==> src/rtl/cnt69_pkg.sv <==
// Shared types and widths for the 74LS69-style ripple counter sequencer.
package cnt69_pkg;
  localparam int CNT_W  = 4;
  localparam int WAIT_W = 8;

  typedef enum logic [2:0] {
    ST_IDLE,
    ST_CLEAR,
    ST_FALL,
    ST_RISE,
    ST_SETTLE,
    ST_CHECK
  } state_t;
endpackage

==> src/rtl/cnt69_wait.sv <==
// Loadable down-counter with a zero flag; times the ripple-settle interval.
module cnt69_wait
  import cnt69_pkg::*;
(
  input  logic              clk,
  input  logic              rst_n,
  input  logic              i_load,
  input  logic [WAIT_W-1:0] i_val,
  input  logic              i_dec,
  output logic              o_zero
);
  logic [WAIT_W-1:0] r_cnt;

  always_ff @(posedge clk or negedge rst_n) begin
    if (!rst_n)                      r_cnt <= '0;
    else if (i_load)                 r_cnt <= i_val;
    else if (i_dec && r_cnt != '0)   r_cnt <= r_cnt - 1'b1;
  end

  assign o_zero = (r_cnt == '0);
endmodule

==> src/rtl/cnt69_ctrl.sv <==
// Sequencer that clears a 4-bit ripple counter, issues N pulses and verifies it.
// Optional compare path (SETTLE/CHECK states) enabled by `define CNT69_CHECK_EN.
module cnt69_ctrl
  import cnt69_pkg::*;
#(
  parameter int SETTLE = 4
) (
  input  logic             clk,
  input  logic             clr,
  input  logic             start,
  input  logic [CNT_W-1:0] n,
  input  logic             qa,
  input  logic             qb,
  input  logic             qc,
  input  logic             qd,
  output logic             cclk,
  output logic             cclr,
  output logic             busy,
  output logic             done,
  output logic             err,
  output logic [CNT_W-1:0] q_cap
);
  state_t           r_state, w_nxt;
  logic [CNT_W-1:0] r_n, r_p;
  logic             r_cclk, r_cclr, r_busy, r_done;
  logic             w_done;
  logic             w_last;

  assign w_last = (r_state == ST_CLEAR) ? (r_n == '0) : (r_p == r_n);

`ifdef CNT69_CHECK_EN
  logic             w_load, w_dec, w_zero;
  logic             r_err;
  logic [CNT_W-1:0] r_qcap;

  cnt69_wait u_wait (
    .clk    (clk),
    .rst_n  (clr),
    .i_load (w_load),
    .i_val  (WAIT_W'(SETTLE - 1)),
    .i_dec  (w_dec),
    .o_zero (w_zero)
  );
`else
  logic w_unused_q;
  assign w_unused_q = ^{qa, qb, qc, qd};
`endif

  always_comb begin
    w_nxt  = r_state;
    w_done = 1'b0;
`ifdef CNT69_CHECK_EN
    w_load = 1'b0;
    w_dec  = 1'b0;
`endif
    unique case (r_state)
      ST_IDLE:  if (start) w_nxt = ST_CLEAR;
      ST_FALL:  w_nxt = ST_RISE;
      ST_CLEAR, ST_RISE: begin
        if (w_last) begin
`ifdef CNT69_CHECK_EN
          w_nxt  = ST_SETTLE;
          w_load = 1'b1;
`else
          // No compare stage: finish straight from the last pulse.
          w_nxt  = ST_IDLE;
          w_done = 1'b1;
`endif
        end else begin
          w_nxt = ST_FALL;
        end
      end
`ifdef CNT69_CHECK_EN
      ST_SETTLE: begin
        if (w_zero) begin
          w_nxt  = ST_CHECK;
          w_done = 1'b1;
        end else begin
          w_dec = 1'b1;
        end
      end
      ST_CHECK: w_nxt = ST_IDLE;
`endif
      default:  w_nxt = ST_IDLE;
    endcase
  end

  // Outputs are registered from the next state so they line up with it.
  always_ff @(posedge clk or negedge clr) begin
    if (!clr) begin
      r_state <= ST_IDLE;
      r_n     <= '0;
      r_p     <= '0;
      r_cclk  <= 1'b1;
      r_cclr  <= 1'b0;
      r_busy  <= 1'b0;
      r_done  <= 1'b0;
    end else begin
      r_state <= w_nxt;
      r_cclk  <= (w_nxt != ST_FALL);
      r_cclr  <= (w_nxt != ST_CLEAR);
      r_busy  <= (w_nxt != ST_IDLE);
      r_done  <= w_done;
      if (r_state == ST_IDLE && start) r_n <= n;
      if (r_state == ST_CLEAR)         r_p <= '0;
      else if (r_state == ST_FALL)     r_p <= r_p + 1'b1;
    end
  end

`ifdef CNT69_CHECK_EN
  // Capture on entry to CHECK so q_cap/err are valid alongside done.
  always_ff @(posedge clk or negedge clr) begin
    if (!clr) begin
      r_err  <= 1'b0;
      r_qcap <= '0;
    end else if (r_state == ST_IDLE && start) begin
      r_err  <= 1'b0;
      r_qcap <= '0;
    end else if (r_state == ST_SETTLE && w_nxt == ST_CHECK) begin
      r_qcap <= {qd, qc, qb, qa};
      r_err  <= ({qd, qc, qb, qa} != r_n);
    end
  end

  assign err   = r_err;
  assign q_cap = r_qcap;
`else
  assign err   = 1'b0;
  assign q_cap = '0;
`endif

  assign cclk = r_cclk;
  assign cclr = r_cclr;
  assign busy = r_busy;
  assign done = r_done;
endmodule

==> config.mk <==
export PLATFORM = asap7
export DESIGN_NAME = cnt69_ctrl
export DESIGN_NICKNAME = d
export VERILOG_FILES = /design/src/rtl/cnt69_pkg.sv /design/src/rtl/cnt69_wait.sv /design/src/rtl/cnt69_ctrl.sv
export SDC_FILE = /design/constraint.sdc
export NUM_CORES = 1
export LEC_CHECK = 0
export BUFFER_PORTS_ARGS = -buffer_cell BUFx2_ASAP7_75t_R
export CAP_MARGIN = 10
export CORE_MARGIN = 1
export CORE_UTILIZATION = 56
export CORNER = TC
export DETAILED_ROUTE_END_ITERATION = 8
export PLACE_DENSITY = 0.84
export SLEW_MARGIN = 5
export SYNTH_ARGS = -nofsm -noshare
export SYNTH_HDL_FRONTEND = slang
export SYNTH_HIERARCHICAL = 1
export SYNTH_MINIMUM_KEEP_SIZE = 0
export SYNTH_SLANG_ARGS = --single-unit
==> constraint.sdc <==
# times in ps, capacitances in fF
create_clock -name clk -period 631 [get_ports clk]
set_input_delay 31.55 -clock clk [delete_from_list [all_inputs] [get_ports clk]]
set_output_delay 31.55 -clock clk [all_outputs]
set_load 0.5 [all_outputs]
# After elaboration in Yosys (flattened, before gate mapping)
# Index checks and enable logic that the tools add are counted.
[classes]
addsub = 1
n_mul = 0
div_mod_pow = 0
magnitude_cmp = 0
eq_ne = 6
n_shift = 0
muxes = 8
bitwise = 0
reduce_logical = 6
[ops]
columns = ["op", "count"]
rows = [
  ["case mux 3 bit (3 select lines)", 1],
  ["two-way mux 4 bit", 2],
  ["equality test 3 x 2 -> 1 bit, second input constant", 2],
  ["adder 4 x 1 -> 4 bit, second input constant", 1],
  ["equality test 4 bit", 1],
  ["zero test 4 bit", 1],
  ["equality test 3 x 1 -> 1 bit, second input constant", 1],
  ["zero test 3 bit", 1],
  ["two-way mux 1 bit", 3],
  ["two-way mux 3 bit", 1],
  ["inequality test 3 x 1 -> 1 bit, second input constant", 1],
  ["inequality test 3 x 2 -> 1 bit, second input constant", 1],
  ["nonzero test 3 bit", 1],
  ["two-way mux 2 bit", 1],
  ["nonzero test 2 bit", 1],
  ["OR reduction 2 bit", 1],
  ["logical AND 1 bit", 1],
]
[totals]
register_bits = 15
latch_bits = 0
ram_bits = 0
mem_bits_ro = 0
input_bits = 11
out_inout_bits = 9
word_cells = 28
mem_count = 0

# Logic depth before layout (Yosys ltp)
# Gate-level depths: netlist (run 1).
[depth]
depth_word = 5
mapped_depth = 5
ltp_nobuf = 4

# Least setup slack after synthesis (run 1)
# Ideal clock, no wire load.
[synth_path]
path_type = "flip-flop to flip-flop"
from = "register r_p[2]"
to = "register r_state[1]"
setup_time_ps = 8.5
arrival_ps = 212.8
t_required_ps = 622.5
path_slack_ps = 409.7
stages_incl_launch_ff = 5
path_buffers = 0
synth_period_minus_slack_ps = 221.3
path_cell_list = "DFFASRHQNx1 > INVx2 > AO222x2 > OR4x1 > OA211x2"
[synth_between]
elab_chain_cells = 4
[synth_rtl]
columns = ["item", "line", "text"]
rows = [
  ["start, declared", "cnt69_ctrl.sv:24", "logic [CNT_W-1:0] r_n, r_p;"],
  ["start signal, assigned", "cnt69_ctrl.sv:106", "else if (r_state == ST_FALL) r_p <= r_p + 1'b1;"],
  ["equality test 4 bit", "cnt69_ctrl.sv:29", "assign w_last = (r_state == ST_CLEAR) ? (r_n == '0) : (r_p == r_n);"],
  ["two-way mux 1 bit", "cnt69_ctrl.sv:29", ""],
  ["two-way mux 2 bit", "cnt69_ctrl.sv:60", "if (w_last) begin"],
  ["case mux 3 bit (3 select lines)", "cnt69_ctrl.sv:56", "unique case (r_state)"],
  ["net w_nxt[1]", "cnt69_ctrl.sv:23", "state_t r_state, w_nxt;"],
  ["end signal, assigned", "cnt69_ctrl.sv:99", "r_state <= w_nxt;"],
  ["end, declared", "cnt69_ctrl.sv:23", ""],
]
# The timed path passes the listed nets, and every way through them passes these cells.
# A chain may end at the register's enable or synchronous reset.

# Final worst setup path (run 1)
[layout_path]
from = "register r_state[0]"
to = "register r_state[1]"
[layout_between]
elab_chain_cells = 4
word_cells_on_any_way = 8
classes_between = "3 x eq/ne; 3 x mux; 2 x reduce/logical"
[layout_rtl]
columns = ["item", "line"]
rows = [
  ["equality test 3 x 1 -> 1 bit", "cnt69_ctrl.sv:29, cnt69_ctrl.sv:56"],
  ["two-way mux 1 bit", "cnt69_ctrl.sv:29"],
  ["two-way mux 2 bit", "cnt69_ctrl.sv:60"],
  ["case mux 3 bit (3 select lines) *", "cnt69_ctrl.sv:56"],
  ["net w_nxt[1]", "cnt69_ctrl.sv:23"],
]
# Mark *: on every way through the listed nets, which the timed path passes. The rest lies on a longest branch.

==> results of run 1 <==
==> routing by layer <==
layer,up-vias,track usage [%]
M3,37,8.99
M7,-,0
M5,0,3.06
M4,11,2.27
M1,268,-
M2,362,10.9
M6,0,0
==> metrics by stage <==
step                util (%)  hold WS (ps)  area, µm²  worst slack [ps]  total power, W
floorplan                  -          4.88       11.3               410        0.000112
global placement        70.2          39.1       12.3               359        0.000115
detailed placement      70.2          39.3       12.3               358        0.000116
CTS                     71.8          5.02       12.6               357        0.000128
global route            71.8          3.99       12.6               349        0.000133
finish                  71.8          3.95       12.6               357        0.000128
==> power breakdown <==
part | switching (W) | total (W) | internal [W]
combinational | 0.0000223 | 0.0000547 | 0.0000325
sequential | 0.0000174 | 0.0000610 | 0.0000435
clock | 0.00000754 | 0.0000125 | 0.00000492
==> path summary, 6_finish.rpt <==
path | slack [ps] | endpoint | startpoint | cells past startpoint
min in group clk | 8 | r_n[1] | n[1] | 2
max reg2reg | 357 | r_state[1] | r_state[0] | 4
min reg2reg | 74 | r_p[3] | r_p[3] | 2
max in group asynchronous | 585 | cclk | clr | 2
min | 4 | r_p[0] | clr | 2
max | 357 | r_state[1] | r_state[0] | 4
==> cell type report <==
| type | instances | area, µm² |
|---|---|---|
| tie | 19 | 0.831 |
| fill | 101 | 4.93 |
| tap | 30 | 0.875 |
| multi-input combinational | 38 | 4.02 |
| inverter | 11 | 0.510 |
| sequential | 14 | 5.31 |
| clock buffer | 3 | 0.219 |
| timing repair buffer | 11 | 0.802 |
==> layout by cell type (no fill, tap or decap) <==
master | netlist | routed
BUFx2 | 7 | 14
OAI22x1 | 1 | 1
OAI21x1 | 2 | 2
INVx2 | 2 | 2
OR3x1 | 1 | 1
DFFASRHQNx1 | 14 | 14
INVx1 | 9 | 9
AO21x1 | 6 | 6
AND4x1 | 1 | 1
NOR2x1 | 2 | 2
TIEHIx1 | 1 | 14
NAND2x1 | 5 | 5
TIELOx1 | 1 | 5
XNOR2x2 | 1 | 1
AND2x2 | 1 | 1
OR4x1 | 3 | 3
OA21x2 | 3 | 3
AO32x1 | 2 | 2
OA211x2 | 2 | 2
OR5x1 | 1 | 1
AOI21x1 | 1 | 1
AO222x2 | 1 | 1
XOR2x2 | 2 | 2
AND3x1 | 3 | 3
==> flip-flops by register name (all words and copies together) (netlist names) <==
name,count
cclk,1
cclr,1
busy,1
done,1
r_state,2
r_p,4
r_n,4
==> cells in the mapped netlist <==
cell type / n
DFFASRHQNx1: 14
INVx1: 9
BUFx2: 7
AO21x1: 6
NAND2x1: 5
AND3x1: 3
OA21x2: 3
OR4x1: 3
AO32x1: 2
INVx2: 2
NOR2x1: 2
OA211x2: 2
OAI21x1: 2
XOR2x2: 2
AND2x2: 1
AND4x1: 1
AO222x2: 1
AOI21x1: 1
BUFx6f: 1
OAI22x1: 1
OR3x1: 1
OR5x1: 1
TIEHIx1: 1
TIELOx1: 1
XNOR2x2: 1
==> cell families after synthesis <==
kind of cell	after synthesis	share of synthesized area [%]
buffers and inverters	19	11.0
AOI/OAI and AO/OA	18	18.6
and+or+nand+nor	17	14.9
DFF	14	50.1
xor gates and xnor gates	3	4.55
other	2	0.826
==> flow_results.org, run 1 <==
** Outcome
- The run finished with clean final reports.

** Clock tree
- Root Driver :: BUFx2
- TritonCTS clock tree :: done
- Number of buffers between clock root and the deepest sink :: 2
- After clock tree synthesis, the flow added hold-fix buffers numbering 1.
- Number of sinks driven by the clock tree :: 14
- In this run the number of H-tree levels came out at 1.
- Once the clock tree was built, the resizer swapped 0 gates to a different size.
- Inserted Clock Buffers :: 3
- For the worst-skew pair, the clock arrives at the later sink with an insertion delay of 41 ps.
- Clock-pin slew was measured on the worst setup and hold paths at 23 ps.
- After clock tree synthesis, the setup repair step added 0 buffers.

** Global route
- Overall routing resource usage :: 5.07%
- Pin count of the biggest net entering global routing :: 15
- Global-route wire length before repair :: 253 µm
- Via count of the first global-routing pass :: 598
- Summed over all layers, the global routing overflow is 0.

** Floorplan
- The floorplan has 15 rows.
- The floorplan step set the die height to 6.35 µm.
- The core region is 17.5 µm².
- Total Die Area :: 40.3 µm²
- Die X :: 6.35 µm
- For this configuration, the core starts out at a cell density of 60.5%.
- In this run the count of I/O pins placed on the die edge is 20.

** Drt
- Dividing the detail-routed via count by the number of cells gives 5.38.
- After detailed routing, the average wire length per cell comes to 1.20 µm.
- The first TritonRoute pass finished after 2 iterations.
- Vias after detailed routing :: 678
- After detailed routing, the number of remaining DRC violations is 0.
- Highest metal layer with signal wires :: M5
- Antenna viol nets, final :: 0
- Length of routed wiring on M2 :: 56 µm
- M3 WL post-DR :: 75 µm
- For this block, the routed nets add up to 151 µm of wire.
- WL M4 :: 14 µm
- For this block, the initial DRC count from the detailed router was 28.

** Power and ir drop
- Power density over the cells :: 10200 nW/µm²
- Maximum resistive drop on vdd :: 0.00285 V
- Pleak :: 7.36 nW

** Synth
- Post-Synthesis Cells :: 73
- Total of warnings raised by yosys :: 32
- The average instance in the mapped netlist occupies 0.145 µm².
- Count of distinct cell types in the synthesized netlist :: 25
- Cell type with the largest total area after synthesis :: DFFASRHQNx1
- After synthesis, flip-flops and latches occupy 50.1% of the total area.
- Counting flops and latches in the post-synthesis netlist gives 14.
- Cell area after technology mapping :: 10.6 µm²
- Top-area cell type share of the netlist area :: 50.1%
- In the post-synthesis netlist, the biggest area contributors are DFFASRHQNx1, AO21x1, BUFx2, NAND2x1, INVx1.

** Job
- Across the run, the number of max-cap violations was 0.

** Critical path
- Req. time, crit path :: 669 ps
- Data arrives at the worst endpoint at 312 ps.
- The worst setup path is of the reg2reg kind.
- STA classifies the critical path startpoint as a flip-flop.
- CP max-delay cell :: DFFASRHQNx1
- Along the worst path, the maximum fanout reaches 11.
- Maximum cell stage delay along the critical path :: 96 ps
- Grouping stages by cell kind, the critical path spends the most delay in flip-flops.
- Crit path buf inv count :: 1
- List of cells traversed by the critical path :: INVx1 -> AO222x2 -> OR4x1 -> OA211x2
- Critical Path Sink Type :: flip-flop

** STA
- The number of hold-slack violations in the final timing report was 0.
- Timing would allow up to 3650 MHz.
- Of the available clock period, the critical path in the final layout requires 43.4%.
- Across the routed clock network, the largest skew measured is 2.94 ps.
- Finish-stage setup viols :: 0
- For the pin with the worst max-slew slack, the measured transition is 90.1 ps.
- Total Neg Setup Slack :: 0 ps
- Remaining max-slew budget at the tightest pin :: 71.9%
- Post-layout min period :: 274 ps
- Setup repair after global routing left no endpoint under its margin.
- The total count of max-transition violations in the final report was 0.

** Cells and area
- 0 antenna diodes ended up in the layout.
- Relative to the synthesized area, the layout overhead comes to 18.7%.
- Fraction of final layout cells sized beyond drive strength 1 :: 27.1%
- Excluding fillers, the count of instances in the completed layout stands at 126.
- Number of nets at the end of the flow :: 109

** Placed design
- Input and output buffers added on the ports amount to 10.
- At the end of routability-driven placement, the weighted congestion stood at 0.473.
- The wire-length estimate of the detail-placed layout is 120 µm.
- Number of instances in the placed design :: 122

** Worst hold path
- The path class of the tightest hold or removal check is in2async.
Power figures use the tool's default switching activity.
==> run 2, diff against run 1 <==
CORE_UTILIZATION = 52   (was 56)
PLACE_DENSITY = 0.79   (was 0.84)
clock period = 270 ps   (was 631 ps; I/O delays follow)
==> run 2 against run 1 <==
Cell area up 6.0%. Die area rose by 5.2%. Register-to-register slack worse by 320 ps. Critical path type unchanged. Largest cell class unchanged.
==> flow_results.org, run 2 (synthesis results as in run 1) <==
** Cells and area
- Leading cell type in the layout, fill and taps excluded :: BUFx2
- Largest regs :: r_n: 4 flops, r_p: 4 flops, r_state: 2 flops
- Number of nets at the end of the flow :: 116
- Filler Cells Inserted :: 118
- In the final layout, the share of cells above drive strength 1 is 32.7%.
- For this run, the number of standard cells in the final layout without fillers is 136.
- Leaving out fill and tap cells, the most frequent cells in the layout are BUFx2, DFFASRHQNx1, TIEHIx1.
- From synthesis to final layout, the design area changed by 25.9%.
- The repair_antennas step left the layout with diodes totalling 0.

** Drt
- WL M4 :: 17 µm
- Vias after detailed routing :: 713
- After detailed routing, the number of remaining DRC violations is 0.
- Wire length per cell :: 1.14 µm
- In the routed layout, each cell is associated on average with a via count of 5.24.
- Antenna viol nets, final :: 0
- In the detailed route, the total length drawn on M3 is 76 µm.
- Total iterations of the first detailed-routing run :: 2
- Post-Route WL :: 155 µm
- The detailed router put a total of 54 µm of wire on M2.
- The detailed router finished its first iteration with 18 violations.

** Critical path
- Req. time, crit path :: 309 ps
- The critical path ends at r_state[1].
- List of cells traversed by the critical path :: AO222x2 -> OR4x1 -> OA211x2
- STA classifies the critical path endpoint as a flip-flop.
- The worst register-to-register path has a setup slack of 33 ps.
- FF-to-FF path depth :: 3
- Maximum cell stage delay along the critical path :: 92 ps
- In this run the worst path has a maximum fanout of 9.
- The kind of cell with the highest combined delay along the critical path is flip-flops.
- In this run the critical register-to-register path is launched from r_state[1].
- Crit path buf inv count :: 0
- The critical path in this run is classified as reg2reg.
- The critical path starts at r_state[1].
- The worst setup path is launched from a flip-flop.
- The critical path crosses 3 cells after its start point.
- Signal arrival time at the worst endpoint :: 277 ps
- Critical R2R Capture :: r_state[1]
- CP max-delay cell :: DFFASRHQNx1

** Placed design
- Weighted congestion reported at the end of routability-driven placement :: 0.458
- Port Buf Inserts :: 10
- Number of instances in the placed design :: 125
- After legalization and detailed placement, the total HPWL measured 123 µm.

** Clock tree
- Insertion delay to the later sink of the worst-skew pair :: 42 ps
- Root Driver :: BUFx2
- After clock tree synthesis, the clock-pin slew on the worst setup and hold paths is 25 ps.
- CTS built an H-tree with a depth of 1.
- In this run, CTS created clock tree buffers numbering 3.
- CTS resizes :: 0
- CTS saw 14 sinks.
- Number of buffers between clock root and the deepest sink :: 2
- TritonCTS built the clock tree.

** STA
- Across all hold checks on the routed design, the worst slack comes to 0.454 ps.
- Remaining max-slew budget at the tightest pin :: 75.6%
- Setup violations remaining at the end of the flow were counted as 0.
- At the pin with the least slew margin, the transition time is 78.2 ps.
- Final-report hold violation count :: 0
- Maximum clock skew at final layout :: 3.12 ps
- In the finished design, the share of the clock period the worst path needs comes to 87.9%.
- The total count of max-transition violations in the final report was 0.
- Achievable clock frequency :: 4210 MHz
- RSZ-0062 raised after global routing :: no
- The clock period could shrink to 237 ps.
- Total Neg Setup Slack :: 0 ps

** Global route
- The via count of the first global-routing pass is 676.
- Across every metal layer, demand over resource in global routing totals 5.33%.
- Sum of overflow across all layers after global routing :: 0
- Global-route wire length before repair :: 282 µm
- Entering global routing, the biggest net connects 15 pins.

** Floorplan
- The initialized floorplan defines 16 standard-cell rows.
- Number of top-level design ports :: 20
- Initial core utilization :: 54.7%
- Chip height :: 6.51 µm
- The total area inside the core boundary comes to 19.4 µm².
- The die is 6.51 µm wide.
- Total Die Area :: 42.4 µm²

** Power and ir drop
- Pleak :: 8.11 nW
- VDD sags by at most 0.00668 V.
- Power spread over the standard cell area amounts to 23800 nW/µm².

** Worst hold path
- The worst hold path belongs to the class in2async.

** Job
- Across the run, the number of max-cap violations was 0.

** Outcome
- The flow ran to the end, and the final reports show no timing, DRC or antenna violations.
-- run 2: cell types whose count changed in the layout (fill, tap and decap cells not counted) --
cell,delta
BUFx2,+6
BUFx3,+1
BUFx8,+1
-- run 2: tightest hold or removal path: stages --
cell and delay (ps):
BUFx2 13, BUFx2 15, BUFx2 36
-- run 2: repair_timing --
item                                   CTS  global route
hold buffers                             7             0
endpoints found under the hold margin   19             0
setup buffers                            0             0
-- run 2: metrics by stage --
stage	total power [W]	setup WS (ps)	utilization [%]	area [µm²]
after floorplan	0.000262	48.7	-	11.3
after global placement	0.000272	36.3	64.2	12.4
after detailed placement	0.000276	35.4	64.2	12.4
after CTS	0.000319	33.0	68.8	13.3
after global routing	0.000331	27.7	68.8	13.3
final	0.000318	32.6	68.8	13.3
-- run 2: per-layer routing --
metal	track usage [%]	share of wire [%]
M2	10.1	35
M3	10.5	49
M4	3.10	11
M5	2.56	4.5
M6	0	0
M7	0	0
-- run 2: power breakdown --
group | total, W | internal (W) | leakage [nW] | switching (W)
clock network | 0.0000430 | 0.0000237 | 0.443 | 0.0000193
logic | 0.000138 | 0.0000796 | 5.13 | 0.0000585
registers | 0.000136 | 0.000102 | 2.53 | 0.0000347
-- run 2: how the worst min path moves through the flow --
stage | to | from | cells after the start
2_1_floorplan | cclk | clr | 0
3_3_place_gp | r_p[3] | clr | 1
3_5_place_dp | r_n[1] | clr | 1
4_1_cts | r_p[3] | clr | 3
5_1_grt | r_n[2] | clr | 3
6_report | r_p[2] | clr | 3
-- run 2: cell type report --
type                    instances  area (µm²)  area share [%]
clock buffers                   4       0.394            2.95
inverters                      11       0.510            3.83
multi-input cells              38        4.02            30.2
flip-flops and latches         14        5.31            39.8
well taps                      32       0.933            7.00
tie cells                      19       0.831            6.24
repair buffers                 18        1.33            9.96
